File: src/rtl/lsu_if.sv
// Data-memory bus between the load/store unit and memory.
//   mem_req   : request, held high until mem_ack (or timeout)
//   mem_we    : 1 = write
//   mem_addr  : word-aligned address
//   mem_wdata : lane-replicated store data
//   mem_wstrb : byte enables, 0 on reads
//   mem_ack   : completion; mem_rdata is valid in the same cycle
//   mem_rdata : read word
// Handshake: a transfer completes on the first rising clk edge where
// mem_req and mem_ack are both high. The master keeps every request field
// stable while mem_req is high. mem_ack is ignored while mem_req is low.
interface lsu_if;
  logic        mem_req;
  logic        mem_we;
  logic [31:0] mem_addr;
  logic [31:0] mem_wdata;
  logic [3:0]  mem_wstrb;
  logic        mem_ack;
  logic [31:0] mem_rdata;

  modport master (
    output mem_req, mem_we, mem_addr, mem_wdata, mem_wstrb,
    input  mem_ack, mem_rdata
  );

  modport slave (
    input  mem_req, mem_we, mem_addr, mem_wdata, mem_wstrb,
    output mem_ack, mem_rdata
  );
endinterface

File: src/rtl/lsu.sv
// Load/store unit placed after the EX stage of a single-cycle core.
// Runs one access per load/store on the lsu_if bus, stalls the core while
// the access is in flight, and returns the extended load result.
//
// Ports
//   clk, rst   : clock, asynchronous active-high reset
//   load/store : decoded instruction type (held while stall=1)
//   funct3     : 0 B, 1 H, 2 W, 4 BU, 5 HU
//   addr/wdata : effective address and store data
//   stall      : hold PC/instruction
//   done       : one-cycle pulse, rdata/err valid
//   rdata/err  : extended load result, error flag
//   dbg_state  : current FSM state (0 IDLE, 1 REQ, 2 DONE)
//   mem        : lsu_if master modport
//
// Parameter TIMEOUT_CYC: REQ cycles allowed without mem_ack (0 = wait forever).
// Build option LSU_MISALIGN_TRAP_EN: when defined, misaligned halfword/word
// accesses end with err=1 and no bus access; when undefined, the low address
// bits below natural alignment are ignored.
module lsu #(
  parameter int unsigned TIMEOUT_CYC = 64
) (
  input  logic        clk,
  input  logic        rst,
  input  logic        load,
  input  logic        store,
  input  logic [2:0]  funct3,
  input  logic [31:0] addr,
  input  logic [31:0] wdata,
  output logic        stall,
  output logic        done,
  output logic [31:0] rdata,
  output logic        err,
  output logic [1:0]  dbg_state,
  lsu_if.master       mem
);

  typedef enum logic [1:0] {
    S_IDLE = 2'd0,
    S_REQ  = 2'd1,
    S_DONE = 2'd2
  } state_t;

  state_t      state;
  logic [2:0]  f3_q;
  logic [1:0]  off_q;
  logic [31:0] cnt;

  logic        bad_op;
  logic        misalign;
  logic [3:0]  wstrb_n;
  logic [31:0] wdata_n;
  logic [7:0]  byte_sel;
  logic [15:0] half_sel;
  logic [31:0] load_ext;

  // Decode of the incoming access. A store wins when load and store are both
  // high, so store legality (B/H/W only) is checked first.
  always_comb begin
    bad_op   = 1'b0;
    misalign = 1'b0;
    wstrb_n  = 4'b0000;
    wdata_n  = 32'h0;
    if (store) begin
      bad_op = (funct3 > 3'd2);
    end else begin
      bad_op = (funct3 == 3'd3) || (funct3 == 3'd6) || (funct3 == 3'd7);
    end
`ifdef LSU_MISALIGN_TRAP_EN
    misalign = ((funct3[1:0] == 2'd1) && addr[0]) ||
               ((funct3[1:0] == 2'd2) && (addr[1:0] != 2'b00));
`endif
    if (store) begin
      case (funct3[1:0])
        2'd0: begin
          wstrb_n = 4'b0001 << addr[1:0];
          wdata_n = {4{wdata[7:0]}};
        end
        2'd1: begin
          wstrb_n = addr[1] ? 4'b1100 : 4'b0011;
          wdata_n = {2{wdata[15:0]}};
        end
        default: begin
          wstrb_n = 4'b1111;
          wdata_n = wdata;
        end
      endcase
    end
  end

  // Lane select and extension of the returned word, using the size/offset
  // captured when the access started.
  always_comb begin
    byte_sel = mem.mem_rdata[{off_q, 3'b000} +: 8];
    half_sel = off_q[1] ? mem.mem_rdata[31:16] : mem.mem_rdata[15:0];
    case (f3_q)
      3'd0:    load_ext = {{24{byte_sel[7]}}, byte_sel};
      3'd1:    load_ext = {{16{half_sel[15]}}, half_sel};
      3'd4:    load_ext = {24'h0, byte_sel};
      3'd5:    load_ext = {16'h0, half_sel};
      default: load_ext = mem.mem_rdata;
    endcase
  end

  assign stall     = ((state == S_IDLE) && (load || store)) || (state == S_REQ);
  assign dbg_state = state;

  always_ff @(posedge clk or posedge rst) begin
    if (rst) begin
      state         <= S_IDLE;
      f3_q          <= 3'd0;
      off_q         <= 2'd0;
      cnt           <= 32'd0;
      done          <= 1'b0;
      rdata         <= 32'h0;
      err           <= 1'b0;
      mem.mem_req   <= 1'b0;
      mem.mem_we    <= 1'b0;
      mem.mem_addr  <= 32'h0;
      mem.mem_wdata <= 32'h0;
      mem.mem_wstrb <= 4'b0000;
    end else begin
      case (state)
        S_IDLE: begin
          if (load || store) begin
            f3_q  <= funct3;
            off_q <= addr[1:0];
            cnt   <= 32'd0;
            if (bad_op || misalign) begin
              state <= S_DONE;
              done  <= 1'b1;
              err   <= 1'b1;
              rdata <= 32'h0;
            end else begin
              state         <= S_REQ;
              mem.mem_req   <= 1'b1;
              mem.mem_we    <= store;
              mem.mem_addr  <= {addr[31:2], 2'b00};
              mem.mem_wdata <= wdata_n;
              mem.mem_wstrb <= wstrb_n;
            end
          end
        end
        S_REQ: begin
          if (mem.mem_ack) begin
            state         <= S_DONE;
            done          <= 1'b1;
            err           <= 1'b0;
            rdata         <= mem.mem_we ? 32'h0 : load_ext;
            mem.mem_req   <= 1'b0;
            mem.mem_we    <= 1'b0;
            mem.mem_wstrb <= 4'b0000;
          end else if ((TIMEOUT_CYC != 0) && (cnt + 32'd1 == TIMEOUT_CYC)) begin
            // This was the last REQ cycle allowed; give up on the bus.
            state         <= S_DONE;
            done          <= 1'b1;
            err           <= 1'b1;
            rdata         <= 32'h0;
            mem.mem_req   <= 1'b0;
            mem.mem_we    <= 1'b0;
            mem.mem_wstrb <= 4'b0000;
          end else begin
            cnt <= cnt + 32'd1;
          end
        end
        S_DONE: begin
          // Core advances this cycle; any load/store still visible is stale.
          state <= S_IDLE;
          done  <= 1'b0;
          err   <= 1'b0;
          rdata <= 32'h0;
        end
        default: begin
          state <= S_IDLE;
        end
      endcase
    end
  end

endmodule

File: src/flat_wrapper.sv
// flat-port wrapper written by rule: the top's interface ports become plain ports
module lsu_flat 
#(
  parameter int unsigned TIMEOUT_CYC = 64
)
  (clk, rst, load, store, funct3, addr, wdata, stall, done, rdata, err, dbg_state, mem_mem_req, mem_mem_we, mem_mem_addr, mem_mem_wdata, mem_mem_wstrb, mem_mem_ack, mem_mem_rdata);
  lsu_if mem_i ();
  input  logic clk;
  input  logic rst;
  input  logic load;
  input  logic store;
  input  logic [2:0] funct3;
  input  logic [31:0] addr;
  input  logic [31:0] wdata;
  output logic stall;
  output logic done;
  output logic [31:0] rdata;
  output logic err;
  output logic [1:0] dbg_state;
  output wire logic [$bits(mem_i.mem_req)-1:0] mem_mem_req;
  output wire logic [$bits(mem_i.mem_we)-1:0] mem_mem_we;
  output wire logic [$bits(mem_i.mem_addr)-1:0] mem_mem_addr;
  output wire logic [$bits(mem_i.mem_wdata)-1:0] mem_mem_wdata;
  output wire logic [$bits(mem_i.mem_wstrb)-1:0] mem_mem_wstrb;
  input wire logic [$bits(mem_i.mem_ack)-1:0] mem_mem_ack;
  input wire logic [$bits(mem_i.mem_rdata)-1:0] mem_mem_rdata;
  assign mem_mem_req = mem_i.mem_req;
  assign mem_mem_we = mem_i.mem_we;
  assign mem_mem_addr = mem_i.mem_addr;
  assign mem_mem_wdata = mem_i.mem_wdata;
  assign mem_mem_wstrb = mem_i.mem_wstrb;
  assign mem_i.mem_ack = mem_mem_ack;
  assign mem_i.mem_rdata = mem_mem_rdata;
  lsu #(.TIMEOUT_CYC(TIMEOUT_CYC)) u_core (.clk(clk), .rst(rst), .load(load), .store(store), .funct3(funct3), .addr(addr), .wdata(wdata), .stall(stall), .done(done), .rdata(rdata), .err(err), .dbg_state(dbg_state), .mem(mem_i));
endmodule
File: config.mk
export PLATFORM = asap7
export DESIGN_NAME = lsu_flat
export DESIGN_NICKNAME = d
export VERILOG_FILES = /design/src/rtl/lsu_if.sv /design/src/rtl/lsu.sv /design/src/flat_wrapper.sv
export SDC_FILE = /design/constraint.sdc
export NUM_CORES = 1
export LEC_CHECK = 0
export BUFFER_PORTS_ARGS = -buffer_cell BUFx4_ASAP7_75t_R
export CAP_MARGIN = 5
export CORE_ASPECT_RATIO = 1.75
export CORE_MARGIN = 0.75
export CORE_UTILIZATION = 32
export CORNER = BC
export DETAILED_ROUTE_END_ITERATION = 8
export GPL_TIMING_DRIVEN = 0
export HOLD_SLACK_MARGIN = 6.0
export MAX_ROUTING_LAYER = M5
export PLACE_DENSITY = 0.5
export RECOVER_POWER = 50
export SYNTH_ARGS = -nofsm -noshare
export SYNTH_HDL_FRONTEND = slang
export SYNTH_SLANG_ARGS = --single-unit
File: constraint.sdc
# times in ps, capacitances in fF
create_clock -name clk -period 640 [get_ports clk]
set_input_delay 128 -clock clk [delete_from_list [all_inputs] [get_ports clk]]
set_output_delay 128 -clock clk [all_outputs]
set_load 5 [all_outputs]
File: asap7_excerpts/config.mk
# Excerpt of asap7/config.mk
# The design's config.mk overrides what is set with ?=.
export DONT_USE_CELLS          = *x1p*_ASAP7* *xp*_ASAP7*
export DONT_USE_CELLS          += SDF* ICG*
export MIN_ROUTING_LAYER       ?= M2
export MIN_CLK_ROUTING_LAYER   ?= M4
export MAX_ROUTING_LAYER       ?= M7
File: asap7_excerpts/tech.lef
# Excerpt of asap7/lef/asap7_tech_1x_201209.lef
LAYER M2
  TYPE ROUTING ;
  DIRECTION HORIZONTAL ;
  WIDTH 0.018 ;
  PITCH 0.045 0.036 ;
END M2
LAYER M3
  TYPE ROUTING ;
  DIRECTION VERTICAL ;
  PITCH 0.036 ;
  WIDTH 0.018 ;
END M3
LAYER M4
  TYPE ROUTING ;
  DIRECTION HORIZONTAL ;
  PITCH 0.048 ;
  WIDTH 0.024 ;
END M4
LAYER M5
  TYPE ROUTING ;
  DIRECTION VERTICAL ;
  PITCH 0.048 ;
  WIDTH 0.024 ;
END M5
LAYER M6
  TYPE ROUTING ;
  DIRECTION HORIZONTAL ;
  PITCH 0.064 ;
  WIDTH 0.032 ;
END M6
LAYER M7
  TYPE ROUTING ;
  DIRECTION VERTICAL ;
  PITCH 0.064 ;
  WIDTH 0.032 ;
  TYPE ROUTING ;
  DIRECTION VERTICAL ;
END M7
# Excerpt of asap7/lef/asap7sc7p5t_28_R_1x_220121a.lef
SITE asap7sc7p5t
  CLASS CORE ;
  SIZE 0.054 BY 0.270 ;
END asap7sc7p5t
File: asap7_excerpts/setRC.tcl
# Excerpt of asap7/setRC.tcl
# kohm/um and fF/um, for estimates until the routed wires are extracted.
set_layer_rc -layer M2 -resistance 4.62311E-02 -capacitance 1.84542E-01
set_layer_rc -layer M3 -resistance 3.63251E-02 -capacitance 1.53955E-01
set_layer_rc -layer M4 -resistance 2.03083E-02 -capacitance 1.89434E-01
set_layer_rc -layer M5 -resistance 1.93005E-02 -capacitance 1.71593E-01
set_layer_rc -layer M6 -resistance 1.18619E-02 -capacitance 1.76146E-01
set_layer_rc -layer M7 -resistance 1.25311E-02 -capacitance 1.47030E-01
set_wire_rc -signal -resistance 3.23151E-02 -capacitance 1.73323E-01
set_wire_rc -clock -resistance 5.13971E-02 -capacitance 1.44549E-01
File: asap7_excerpts/cells.lib
/* Parts of the Liberty data used for synthesis and timing (excerpt, values as in the source).
   Cells: for some kinds of gate, the type with the most instances after synthesis of run 1. Some
   cells of the worst setup path after synthesis of run 1 are included. Some of that path's arcs
   have their delay table, with only the index points near the path's slews and loads. Where several
   tables fit an arc's edges, the slowest sets its delay; tables that set no delay on this path are
   left out. All files have the units and conditions of the first. Other cells, attributes and
   tables are omitted. */
/* asap7/lib/NLDM/asap7sc7p5t_AO_RVT_FF_nldm_211120.lib.gz */
library (asap7sc7p5t_AO_RVT_FF_nldm_211120) {
  delay_model : table_lookup;
  capacitive_load_unit (1,ff);
  leakage_power_unit : "1pW";
  time_unit : "1ps";
  voltage_unit : "1V";
  nom_temperature : 0;
  nom_voltage : 0.77;
  operating_conditions (PVT_0P77V_0C) {
    process : 1;
    temperature : 0;
    voltage : 0.77;
  }
  lu_table_template (delay_template_7x7_x1) {
    variable_1 : input_net_transition;
    variable_2 : total_output_net_capacitance;
  }
  cell (AO21x1_ASAP7_75t_R) {
    area : 0.08748;
    leakage_power () {
      value : 82.0151;
    }
    pin (Y) {
      direction : output;
      function : "(A1 * A2) + (B)";
      max_capacitance : 46.08;
      timing () {
        related_pin : "B";
        timing_sense : positive_unate;
        timing_type : combinational;
        when : "(!A1 * A2)";
        cell_rise (delay_template_7x7_x1) {
          index_1 ("5, 10, 20");
          index_2 ("0.72, 1.44");
          values ( \
            "10.343, 12.4777", \
            "11.8318, 13.9384", \
            "13.9533, 16.1035" \
          );
        }
      }
    }
    pin (A1) {
      direction : input;
      capacitance : 0.620008;
    }
    pin (A2) {
      direction : input;
      capacitance : 0.634173;
    }
    pin (B) {
      direction : input;
      capacitance : 0.634463;
    }
  }
}
/* asap7/lib/NLDM/asap7sc7p5t_INVBUF_RVT_FF_nldm_220122.lib.gz */
library (asap7sc7p5t_INVBUF_RVT_FF_nldm_211120) {
  lu_table_template (delay_template_7x7_x1) {
    variable_1 : input_net_transition;
    variable_2 : total_output_net_capacitance;
  }
  cell (BUFx2_ASAP7_75t_R) {
    area : 0.0729;
    leakage_power () {
      value : 86.9786;
    }
    pin (Y) {
      direction : output;
      function : "A";
      max_capacitance : 92.16;
      timing () {
        related_pin : "A";
        timing_sense : positive_unate;
        timing_type : combinational;
        cell_rise (delay_template_7x7_x1) {
          index_1 ("10, 20, 40, 80");
          index_2 ("5.76, 11.52");
          values ( \
            "20.7855, 28.5441", \
            "23.4934, 31.2509", \
            "27.2907, 35.1222", \
            "32.3042, 40.0777" \
          );
        }
      }
    }
    pin (A) {
      direction : input;
      capacitance : 0.577042;
    }
  }
  cell (INVx1_ASAP7_75t_R) {
    area : 0.04374;
    leakage_power () {
      value : 32.6162;
    }
    pin (Y) {
      direction : output;
      function : "!A";
      max_capacitance : 46.08;
    }
    pin (A) {
      direction : input;
      capacitance : 0.683716;
    }
  }
}
/* asap7/lib/NLDM/asap7sc7p5t_OA_RVT_FF_nldm_211120.lib.gz */
library (asap7sc7p5t_OA_RVT_FF_nldm_211120) {
  lu_table_template (delay_template_7x7_x1) {
    variable_1 : input_net_transition;
    variable_2 : total_output_net_capacitance;
  }
  cell (OA21x2_ASAP7_75t_R) {
    area : 0.10206;
    leakage_power () {
      value : 118.393;
    }
    pin (Y) {
      direction : output;
      function : "(A1 * B) + (A2 * B)";
      max_capacitance : 92.16;
      timing () {
        related_pin : "A2";
        timing_sense : positive_unate;
        timing_type : combinational;
        cell_rise (delay_template_7x7_x1) {
          index_1 ("20, 40");
          index_2 ("1.44, 2.88, 5.76");
          values ( \
            "19.3188, 21.8512, 26.2193", \
            "23.0486, 25.6471, 30.0836" \
          );
        }
      }
    }
    pin (A1) {
      direction : input;
      capacitance : 0.618357;
    }
    pin (A2) {
      direction : input;
      capacitance : 0.64849;
    }
    pin (B) {
      direction : input;
      capacitance : 0.636321;
    }
  }
}
/* asap7/lib/NLDM/asap7sc7p5t_SIMPLE_RVT_FF_nldm_211120.lib.gz */
library (asap7sc7p5t_SIMPLE_RVT_FF_nldm_250407) {
  lu_table_template (delay_template_7x7) {
    variable_1 : input_net_transition;
    variable_2 : total_output_net_capacitance;
  }
  cell (AND4x2_ASAP7_75t_R) {
    area : 0.11664;
    pin (Y) {
      direction : output;
      function : "(A * B * C * D)";
      max_capacitance : 92.16;
      timing () {
        related_pin : "A";
        timing_sense : positive_unate;
        timing_type : combinational;
        cell_rise (delay_template_7x7) {
          index_1 ("10, 20");
          index_2 ("2.88, 5.76");
          values ( \
            "28.2908, 33.6164", \
            "30.9214, 36.2378" \
          );
        }
      }
    }
    pin (A) {
      direction : input;
      capacitance : 0.656848;
    }
    pin (B) {
      direction : input;
      capacitance : 0.613642;
    }
    pin (C) {
      direction : input;
      capacitance : 0.611367;
    }
    pin (D) {
      direction : input;
      capacitance : 0.629098;
    }
  }
  cell (OR4x1_ASAP7_75t_R) {
    area : 0.10206;
    pin (Y) {
      direction : output;
      function : "(A) + (B) + (C) + (D)";
      max_capacitance : 46.08;
      timing () {
        related_pin : "D";
        timing_sense : positive_unate;
        timing_type : combinational;
        cell_fall (delay_template_7x7) {
          index_1 ("20, 40, 80");
          index_2 ("2.88, 5.76, 11.52");
          values ( \
            "35.3639, 43.2724, 57.4055", \
            "37.8695, 45.8455, 59.9948", \
            "41.473, 49.6212, 63.9987" \
          );
        }
      }
    }
    pin (A) {
      direction : input;
      capacitance : 0.65693;
    }
    pin (B) {
      direction : input;
      capacitance : 0.613645;
    }
    pin (C) {
      direction : input;
      capacitance : 0.612334;
    }
    pin (D) {
      direction : input;
      capacitance : 0.630443;
    }
  }
}
/* asap7/lib/NLDM/asap7sc7p5t_SEQ_RVT_FF_nldm_220123.lib */
library (asap7sc7p5t_SEQ_RVT_FF_nldm_220123) {
  cell (DFFASRHQNx1_ASAP7_75t_R) {
    area : 0.37908;
    leakage_power () {
      value : 190.671;
    }
    pin (QN) {
      direction : output;
      function : "IQN";
      max_capacitance : 46.08;
    }
    pin (CLK) {
      direction : input;
      capacitance : 0.503152;
    }
    pin (D) {
      direction : input;
      capacitance : 0.623429;
    }
    pin (RESETN) {
      direction : input;
      capacitance : 0.802909;
    }
    pin (SETN) {
      direction : input;
      capacitance : 1.16446;
    }
    ff (IQN,IQNN) {
      clear : "!SETN";
      clocked_on : "CLK";
      next_state : "!D";
      preset : "!RESETN";
    }
  }
}
# Use of the excerpt's cells after synthesis of run 1
# synth_cell_usage
lib_cell	count	area_um2
INVx1	151	6.605
DFFASRHQNx1	141	53.450
AO21x1	121	10.585
OA21x2	71	7.246
BUFx2	63	4.593
OR4x1	25	2.552
AND4x2	1	0.117
types not in the excerpt (27)	353	37.281
total	926	122.428

# Cell delays on the worst setup path before layout of run 1
# OpenSTA, ideal clock, no wires.
# synth_path_start
path_kind	register to register
launch_clk_at_ps	0.0
# synth_path_arcs
lib_cell	pins	edge_in_out	in_slew_ps	fanout	load_fF	arc_delay_ps	out_arrival_ps
DFFASRHQNx1	CLK to QN	rise to fall	0.0	6	4.84	51.8	51.8
OR5x1	D to Y	fall to fall	36.1	4	2.84	44.1	95.9
OR5x1	D to Y	fall to fall	22.6	5	4.01	45.6	141.5
OR4x1	D to Y	fall to fall	28.0	4	4.00	39.5	180.9
XNOR2x2	B to Y	fall to rise	26.1	2	1.16	25.0	206.0
AND5x1	A to Y	rise to rise	8.6	1	0.66	25.4	231.4
AND4x2	A to Y	rise to rise	12.0	7	4.66	32.1	263.5
BUFx2	A to Y	rise to rise	21.9	10	5.98	24.1	287.6
OA21x2	A2 to Y	rise to rise	20.8	1	0.63	18.0	305.7
AO21x1	B to Y	rise to rise	6.6	1	0.62	10.5	316.2
# synth_capture
arrival_ps	316.2
required_time_ps	625.3
setup_slack_ps	309.0

==> results of run 1 <==
==> area by class of cell <==
class / instances / area (sq um)
plain buffers: 71 / 5.39
clock buffers: 17 / 5.31
clock inverters: 15 / 2.60
fillers: 2053 / 215
inverters: 151 / 6.60
multi-input cells: 561 / 56.9
flip-flops and latches: 141 / 53.5
well taps: 190 / 5.54
tie cells: 143 / 6.25
repair buffers: 211 / 21.4
==> worst paths after layout <==
path	from	to	slack (ps)	depth (start not counted)
worst max-delay path	u_core.cnt[4]	u_core.cnt[0]	266	11
worst min-delay path	u_core.cnt[30]	u_core.cnt[30]	41	1
worst max register to register	u_core.cnt[4]	u_core.cnt[0]	266	11
worst min register to register	u_core.cnt[30]	u_core.cnt[30]	41	1
max in group asynchronous	rst	u_core.cnt[26]	397	3
min in group asynchronous	rst	u_core.mem.mem_addr[3]	115	2
==> report_power, final <==
group	total, mW	switching (mW)	internal (mW)	leakage (nW)
clock network	0.439	0.183	0.257	6.60
registers	0.492	0.0398	0.452	15.3
logic	1.07	0.600	0.465	64.6
==> layer usage <==
layer | vias up | track usage (%) | wire length (um)
M4 | 132 | 2.86 | 284
M6 | 0 | - | 0
M7 | - | - | 0
M3 | 555 | 21.8 | 1930
M2 | 5803 | 21.2 | 1330
M5 | 0 | 2.98 | 140
M1 | 3783 | - | -
==> logic make-up (layout without fill, tap and decap cells) <==
kind of cell	after synthesis	after routing	synth area share (%)
flops	141	141	43.7
other cells	2	143	0.0715
simple gates	231	231	17.9
buf+inv	222	465	9.81
compound gates	317	317	26.9
xor+xnor	13	13	1.70
==> stage by stage <==
stage,setup WS (ps),utilization [%]
floorplan,249,-
global placement,143,41.1
detailed placement,278,41.3
CTS,273,43.4
global route,258,43.2
finish,266,43.2
==> placed cells by master, fill, tap and decap left out, types with 6 or more instances in the layout <==
master and count:
AND3x1 31, AO22x1 9, DFFASRHQNx1 141, BUFx4 208, OAI21x1 50, TIEHIx1 141, OR4x1 25, OR2x2 26
BUFx16f 16, OA21x2 71, BUFx2 67, XNOR2x2 9, OA211x2 24, AO21x1 121, INVx1 151, NOR3x1 6
NAND2x1 32, AO32x1 27, AND2x2 31, NOR2x1 11, OR5x1 14, AND4x1 12, OR3x1 35
==> state kept, by name, summed over array words and instances, names as in the netlist <==
signal / cells
u_core.err: 1
u_core.mem.mem_we: 1
u_core.mem.mem_wdata: 32
u_core.mem.mem_addr: 30
u_core.dbg_state: 2
u_core.mem.mem_wstrb: 4
u_core.f3_q: 3
u_core.cnt: 32
u_core.rdata: 32
u_core.done: 1
u_core.off_q: 2
u_core.mem.mem_req: 1
==> run_results.csv, run 1 <==
group,metric,value,unit
drt,drc_errors,0,
timing,finalCriticalPeriod,374,ps
critical_path,crit_family,"simple AND/OR/NAND/NOR gates",
cts,htree_num_levels,4,
floorplanning,start_util,32.4,%
yosys,yosysMostFrequentCell,"INVx1",
cts,root_buffer,"BUFx8",
yosys,synth_top_area_share,43.7,%
status,outcome,"completed",
timing,skew,6.46,ps
floorplanning,dieArea,446,sq um
cells_and_area,antenna_cells,0,
cells_and_area,fin_cells,1500,
critical_path,path_common_cell,"BUFx2",
cells_and_area,area_growth,33.5,%
floorplanning,core_area,378,sq um
place,gp_congestion,0.632,
yosys,synth_area_leader_cell,"DFFASRHQNx1",
power,power,2.00,mW
grt,grt_pass1_wl,5520,um
drt,ant_nets,0,
place,dp_cells,1468,
yosys,ys_types,34,
drt,routed_wl,3690,um
place,port_buffers,208,
yosys,synth_seq_cells,141,
cts,clkTransAtPathRegs,14,ps
critical_path,end_kind,"flip-flop",
timing,setup_violations,0,
cts,clkLatencyLatePin,62,ps
floorplanning,fp.dieW,16.3,um
power,ir_drop,3140,uV
timing,fmaxAchievable,2680,MHz
critical_path,critPathMaxFanout,10,
job,max_cap_violations,0,
cells_and_area,fin_area,163,sq um
drt,first_pass_iters,4,
critical_path,path_buf_inv,4,
place,dpl-instance-area,156,sq um
cts,cts.sinks,141,
drt,wl_per_cell,2.46,um
grt,grt-ovfl-total,0,
grt,track_usage,13.1,%
yosys,synth_commonest_cells,"151 x INVx1, 141 x DFFASRHQNx1, 121 x AO21x1",
drt,dr.first_iter.drc_count,237,
yosys,syn_inst,926,
timing,final_max_slew_viol_count,0,
drt,viasPerCell,6.85,
timing,timing.final.crit_share,58.4,%
cts,postCtsSetupRepairBufs,0,
power,p_per_area,12200,mW/mm^2
worst_hold_path,worstHoldPathType,"flip-flop to flip-flop",
yosys,synth_area_leaders,"DFFASRHQNx1 44%, AO21x1 8.6%, OA21x2 5.9%",
cts,cts_tree,"done",
cts,cts_buffer_depth,2,
critical_path,cp_slowest_stage_delay,58,ps
critical_path,path_cells,"OR3x1 > BUFx2 > OR4x1 > BUFx2 > INVx1 > AO21x1 > AND5x1 > AND4x2 > BUFx2 > OA21x2 > AO21x1",
yosys,syn_area,122,sq um
critical_path,crit_arrival,417,ps
critical_path,startpoint_type,"flip-flop",
timing,timing.setup.tns,0,ps
cts,holdBufCountCts,0,
timing,rsz0062_at_grt,"false",
critical_path,cp.required,683,ps
cells_and_area,drive_gt1_share,36.9,%
timing,tightest_slew,175,ps
power,p_leak,86.5,nW
yosys,ys_warn_count,1,
cts,cts_resized,0,
cells_and_area,nets,1401,
yosys,yosys_most_used_dff,"DFFASRHQNx1",
cts,numCtsBuffers,17,
floorplanning,io_pins,211,
place,dpl.hpwl,2870,um
timing,fin_hold_ws,40.8,ps
yosys,syn_area_per_cell,0.132,sq um
critical_path,path_class,"flip-flop to flip-flop",
grt,grt_pass1_vias,9354,
timing,slew-limit-headroom,45.3,%
floorplanning,fp.dieH,27.4,um
drt,num_vias,10273,
yosys,async_reset_ff_share,100,%
critical_path,slowest_stage,"DFFASRHQNx1",
timing,finalHoldViolCount,0,
floorplanning,num_rows,95,
grt,grt_max_degree,46,
yosys,ys_seq_area_share,43.7,%
Power figures use the tool's default switching activity.
==> inputs of run 2 (changes only) <==
--- a/config.mk
+++ b/config.mk
@@ -5,6 +5,7 @@
 export SDC_FILE = /design/constraint.sdc
 export NUM_CORES = 1
 export LEC_CHECK = 0
+export ABC_AREA = 1
 export BUFFER_PORTS_ARGS = -buffer_cell BUFx4_ASAP7_75t_R
 export CAP_MARGIN = 5
 export CORE_ASPECT_RATIO = 1.75
==> constraint.sdc (replaced) <==
# times in ps, capacitances in fF
create_clock -name clk -period 390 [get_ports clk]
set_input_delay 78 -clock clk [delete_from_list [all_inputs] [get_ports clk]]
set_output_delay 78 -clock clk [all_outputs]
set_load 5 [all_outputs]
==> run_results.csv, run 2 <==
group,metric,value,unit
floorplanning,dieArea,459,sq um
floorplanning,fp.dieH,27.8,um
grt,track_usage,12.1,%
cts,cts.sinks,141,
power,clkPwrFrac,22.8,%
yosys,async_reset_ff_share,100,%
yosys,synth_area_leaders,"DFFASRHQNx1 42%, NAND2x1 8.3%, NOR2x1 8.0%",
cells_and_area,fin_area,167,sq um
critical_path,path_class,"flip-flop to flip-flop",
yosys,syn_area,126,sq um
cts,cts_tree,"done",
yosys,synth_xor_area_share,1.28,%
cells_and_area,nets,1433,
yosys,syn_inst,955,
cts,cts_buffer_depth,2,
cells_and_area,drive_gt1_share,26.8,%
power,ir_drop,5310,uV
timing,rsz0062_at_grt,"false",
critical_path,startpoint_type,"flip-flop",
cts,htree_num_levels,4,
yosys,synth_commonest_cells,"173 x INVx1, 141 x DFFASRHQNx1, 120 x NAND2x1",
power,switching_power,1.34,mW
drt,wl_per_cell,2.25,um
yosys,synth_seq_cells,141,
cts,numCtsBuffers,17,
place,port_buffers,207,
yosys,synth_comb_area_leader,"compound AO/OA/AOI/OAI gates",
drt,dr.first_iter.drc_count,121,
cells_and_area,final_cell_mix,"207 x BUFx4, 173 x INVx1, 141 x DFFASRHQNx1, 141 x TIEHIx1, 120 x NAND2x1",
cells_and_area,area_growth,32.4,%
cells_and_area,antenna_cells,0,
yosys,synth_compound_area_share,24.4,%
drt,ant_nets,0,
drt,drc_errors,0,
power,power,3.16,mW
floorplanning,core_area,393,sq um
worst_hold_path,worstHoldPathType,"primary input to flip-flop",
yosys,synth-simple-area-share,22.8,%
place,dpl-instance-area,160,sq um
yosys,synth_area_leader_cell,"DFFASRHQNx1",
timing,finalCriticalPeriod,371,ps
power,p_sw_share,42.4,%
timing,setup_violations,0,
drt,routed_wl,3450,um
place,dp_cells,1500,
power,p_int,1.82,mW
grt,grt_pass1_vias,9087,
critical_path,end_kind,"flip-flop",
drt,wl_m3,1900,um
yosys,ys_types,38,
job,max_cap_violations,0,
grt,grt_pass1_wl,5100,um
drt,wl_m2,1130,um
grt,grt_max_degree,54,
power,p_leak,82.4,nW
cells_and_area,top_regs,"u_core.cnt: 32 flops, u_core.mem.mem_wdata: 32 flops, u_core.rdata: 32 flops",
timing,final_max_slew_viol_count,0,
cells_and_area,nFillCells,2140,
timing,skew,5.25,ps
yosys,synthAdderAreaFrac,0,%
floorplanning,start_util,32.2,%
status,outcome,"completed",
drt,viasPerCell,6.18,
cells_and_area,mostFrequentLayoutCell,"BUFx4",
cts,root_buffer,"BUFx8",
power,p_seq_share,26.6,%
cts,clkLatencyLatePin,60,ps
floorplanning,fp.dieW,16.5,um
grt,grt-ovfl-total,0,
power,p_comb_share,50.6,%
floorplanning,num_rows,97,
yosys,yosys_most_used_dff,"DFFASRHQNx1",
drt,dr_wl_m4,202,um
cts,holdBufCountCts,0,
timing,finalHoldViolCount,0,
cts,clkTransAtPathRegs,11,ps
critical_path,crit_arrival,413,ps
critical_path,critPathMaxFanout,10,
drt,first_pass_iters,4,
drt,num_vias,9487,
place,dpl.hpwl,2870,um
yosys,synth_top_area_share,42.3,%
timing,fmaxAchievable,2700,MHz
cells_and_area,fin_cells,1536,
yosys,yosysMostFrequentCell,"INVx1",
timing,timing.final.crit_share,95.0,%
place,gp_congestion,0.599,
yosys,ys_warn_count,1,
floorplanning,io_pins,211,
critical_path,cp.required,433,ps
timing,tightest_slew,203,ps
timing,slew-limit-headroom,36.5,%
yosys,syn_area_per_cell,0.132,sq um
yosys,ys_seq_area_share,42.3,%
power,p_per_area,18900,mW/mm^2
-- run 2: changes by cell type in the layout (fill, tap and decap cells not counted), moves of 21 or more --
cell	delta
AO32x1	-26
BUFx2	-29
OAI22x1	+21
OA211x2	-23
OAI21x1	+25
OR2x2	-23
NAND2x1	+88
OA21x2	-59
NOR2x1	+103
OR3x1	-34
INVx1	+22
AO21x1	-29
OR4x1	-24
AO22x1	+23
-- run 2: per-layer routing --
layer  GRT usage, %  part of all wire (%)  vias to the layer above
M7                -                     0                        -
M6                -                     0                        0
M5             4.07                   6.1                        0
M4             1.79                   5.9                      161
M3             21.3                    55                      440
M2             17.7                    33                     5227
M1                -                     -                     3659
-- run 2: stage by stage --
| step | setup slack [ps] | TNS [ps] | hold WS [ps] | util [%] |
|---|---|---|---|---|
| 2_1_floorplan | 48.6 | 0 | 36.9 | - |
| 3_3_place_gp | -71.8 | -7538 | 37.8 | 40.5 |
| 3_5_place_dp | 7.33 | 0 | 38.1 | 40.8 |
| 4_1_cts | 1.85 | 0 | 26.0 | 42.7 |
| 5_1_grt | 4.60 | 0 | 31.2 | 42.6 |
| 6_report | 19.4 | 0 | 35.0 | 42.6 |
-- run 2: layout make-up --
type | count | area, sq um | share of cell area (%)
clock inverter | 13 | 1.68 | 1.00
inverter | 177 | 7.84 | 4.69
sequential | 141 | 53.5 | 31.9
multi-input combinational | 591 | 61.4 | 36.7
tap | 194 | 5.66 | 3.38
clock buffer | 19 | 5.66 | 3.38
buffer | 44 | 3.72 | 2.22
timing repair buffer | 214 | 21.7 | 13.0
tie | 143 | 6.25 | 3.74
-- run 2: repair_timing --
| item | CTS | global route |
|---|---|---|
| endpoints found under the hold margin | 0 | 0 |
| setup buffers | 0 | 4 |
| gates resized for setup | 0 | 1 |
| setup endpoints to repair | 0 | 50 |
-- run 2: worst paths after layout --
path                             startpoint                  endpoint  slack (ps)  cells past startpoint
max                           u_core.cnt[0]           u_core.rdata[1]          19                     15
min                                addr[16]   u_core.mem.mem_addr[16]          35                      2
max reg2reg                   u_core.cnt[0]           u_core.rdata[1]          19                     15
min reg2reg                u_core.rdata[14]          u_core.rdata[14]          38                      1
max in group asynchronous               rst  u_core.mem.mem_wdata[25]         118                      4
min in group asynchronous               rst   u_core.mem.mem_addr[13]          56                      2
-- run 2: worst max-delay path, stage by stage (launching register included) --
cell         delay (ps)
DFFASRHQNx1          58
NOR2x2               25
NAND2x2              25
NOR2x2               23
NAND2x2              20
INVx1                17
NOR2x1               19
NOR2x1               13
NAND2x1              14
NOR2x1               12
NAND2x1              11
NOR3x1               21
OAI21x1              28
NOR2x2               22
BUFx6f               22
OAI21x1              11
-- run 2: power groups by stage --
stage | clock network [mW] | registers [mW] | logic (mW)
final | 0.721 | 0.842 | 1.60
after floorplan | 0 | 0.842 | 1.11
after global routing | 0.749 | 0.853 | 1.67
after global placement | 0 | 0.856 | 1.60
after CTS | 0.735 | 0.843 | 1.61
after detailed placement | 0 | 0.852 | 1.61
-- run 2: logic make-up after synthesis --
logic type	Yosys count
AND/OR/NAND/NOR	307
AO/OA/AOI/OAI	274
buffers and inverters	221
flip-flops	141
XOR/XNOR	10
other	2
==> inputs of run 3 (changes only) <==
--- a/config.mk
+++ b/config.mk
@@ -10,13 +10,13 @@
 export CAP_MARGIN = 5
 export CORE_ASPECT_RATIO = 1.75
 export CORE_MARGIN = 0.75
-export CORE_UTILIZATION = 32
+export CORE_UTILIZATION = 45
 export CORNER = BC
 export DETAILED_ROUTE_END_ITERATION = 8
 export GPL_TIMING_DRIVEN = 0
 export HOLD_SLACK_MARGIN = 6.0
 export MAX_ROUTING_LAYER = M5
-export PLACE_DENSITY = 0.5
+export PLACE_DENSITY = 0.66
 export RECOVER_POWER = 50
 export SYNTH_ARGS = -nofsm -noshare
 export SYNTH_HDL_FRONTEND = slang
==> run_results.csv, run 3 (synthesis results as in run 2) <==
group,metric,value,unit
critical_path,cp.required,432,ps
cells_and_area,antenna_cells,0,
drt,num_vias,9611,
cells_and_area,nets,1431,
grt,grt_max_degree,59,
place,pre_cts_ws,9.03,ps
cts,cts.sinks,141,
status,outcome,"completed",
power,ir_drop,7260,uV
cells_and_area,drive_gt1_share,26.7,%
cts,clkTransAtPathRegs,10,ps
critical_path,crit_arrival,413,ps
drt,dr.first_iter.drc_count,198,
drt,viasPerCell,6.40,
job,max_cap_violations,0,
timing,finalHoldViolCount,0,
worst_hold_path,min_delay_path_depth,2,
grt,grt_pass1_wl,4870,um
place,gp_congestion,0.637,
drt,wl_per_cell,2.12,um
power,p_leak,82.2,nW
cts,clkLatencyLatePin,61,ps
critical_path,startpoint_type,"flip-flop",
critical_path,critPathMaxFanout,10,
timing,fmaxAchievable,2700,MHz
place,dpl.hpwl,2640,um
grt,grt-ovfl-total,0,
timing,slew-limit-headroom,22.2,%
cells_and_area,top_regs,"u_core.cnt: 32 flops, u_core.mem.mem_wdata: 32 flops, u_core.rdata: 32 flops",
cts,cts_buffer_depth,2,
floorplanning,io_pins,211,
timing,tightest_slew,249,ps
floorplanning,core_area,276,sq um
critical_path,reg2regPathDepth,15,
power,power,3.15,mW
cells_and_area,final_cell_mix,"207 x BUFx4, 173 x INVx1, 141 x DFFASRHQNx1, 141 x TIEHIx1, 120 x NAND2x1",
drt,routed_wl,3180,um
critical_path,end_kind,"flip-flop",
drt,drc_errors,0,
timing,final_max_slew_viol_count,0,
timing,rsz0062_at_grt,"false",
grt,track_usage,15.6,%
power,p_per_area,19000,mW/mm^2
timing,finalCriticalPeriod,371,ps
cts,root_buffer,"BUFx8",
timing,fin_ws,19.3,ps
floorplanning,num_rows,81,
timing,setup_violations,0,
grt,grt_pass1_vias,9144,
critical_path,path_class,"flip-flop to flip-flop",
drt,ant_nets,0,
cells_and_area,nFillCells,1618,
cells_and_area,mostFrequentLayoutCell,"BUFx4",
place,port_buffers,207,
floorplanning,fp.dieH,23.7,um
cts,numCtsBuffers,17,
cts,htree_num_levels,4,
cells_and_area,multi_input_area,61.4,sq um
cts,cts_tree,"done",
cells_and_area,regArea,53.5,sq um
cells_and_area,postLayoutCoreUtil,60.2,%
timing,skew,5.79,ps
drt,first_pass_iters,4,
worst_hold_path,worstHoldPathType,"primary input to flip-flop",
cells_and_area,area_growth,31.5,%
floorplanning,dieArea,335,sq um
floorplanning,start_util,45.8,%
timing,timing.final.crit_share,95.1,%
floorplanning,fp.dieW,14.2,um
[run 3: cell types whose count changed in the layout (fill, tap and decap cells not counted), sizes merged]
cell,delta
BUF,-2
[run 3: worst paths after layout]
| kind | startpoint | endpoint | slack, ps |
|---|---|---|---|
| max reg2reg | u_core.cnt[0] | u_core.cnt[23] | 19 |
| max in group asynchronous | rst | u_core.cnt[23] | 51 |
| min | addr[17] | u_core.mem.mem_addr[17] | 36 |
| min reg2reg | u_core.rdata[7] | u_core.rdata[7] | 38 |
| max | u_core.cnt[0] | u_core.cnt[23] | 19 |
| min in group asynchronous | rst | u_core.mem.mem_addr[13] | 81 |
[run 3: cell type report]
class | instances | area share (%)
plain buffers | 44 | 2.24
clock buffers | 19 | 3.40
clock inverters | 13 | 1.00
inverters | 177 | 4.72
multi-input cells | 591 | 36.9
flip-flops and latches | 141 | 32.2
well taps | 162 | 2.84
tie cells | 143 | 3.76
repair buffers | 212 | 13.0
[run 3: report_power, final]
part,total [mW],switching (mW),internal [mW]
logic,1.59,0.932,0.662
registers,0.843,0.120,0.723
clock network,0.715,0.278,0.436
total,3.15,1.33,1.82
[run 3: worst max-delay path: stages, from the launching register on]
cell	delay, ps
DFFASRHQNx1	59
NOR2x2	26
NAND2x2	25
NOR2x2	23
NAND2x2	20
INVx1	16
NOR2x1	19
NOR2x1	13
NAND2x1	13
NOR2x1	12
NAND2x1	11
NOR3x1	21
NOR2x2	29
INVx3	16
BUFx6f	19
OAI22x1	13
[run 3: timing repair]
item,in CTS,in global routing
setup endpoints to repair,0,50
gates resized for setup,0,1
hold buffers,0,0
setup buffers,0,3
[run 3: metal layers]
metal	global-route usage [%]	routed length, um	share of wire [%]	vias to the layer above
M4	2.64	214	6.7	162
M6	-	0	0	0
M5	5.03	203	6.4	0
M3	28.4	1820	57	489
M7	-	0	0	-
M2	21.3	946	30	5305
M1	-	-	-	3655
[run 3: stage by stage]
| step | hold WS (ps) | std cells | setup TNS [ps] | area [sq um] |
|---|---|---|---|---|
| after global routing | 33.1 | 1502 | 0 | 166 |
| after floorplan | 36.9 | 1096 | 0 | 133 |
| after global placement | 37.8 | 1465 | -5716 | 158 |
| after CTS | 33.3 | 1499 | 0 | 166 |
| after detailed placement | 38.2 | 1467 | 0 | 159 |
| final | 36.2 | 1502 | 0 | 166 |
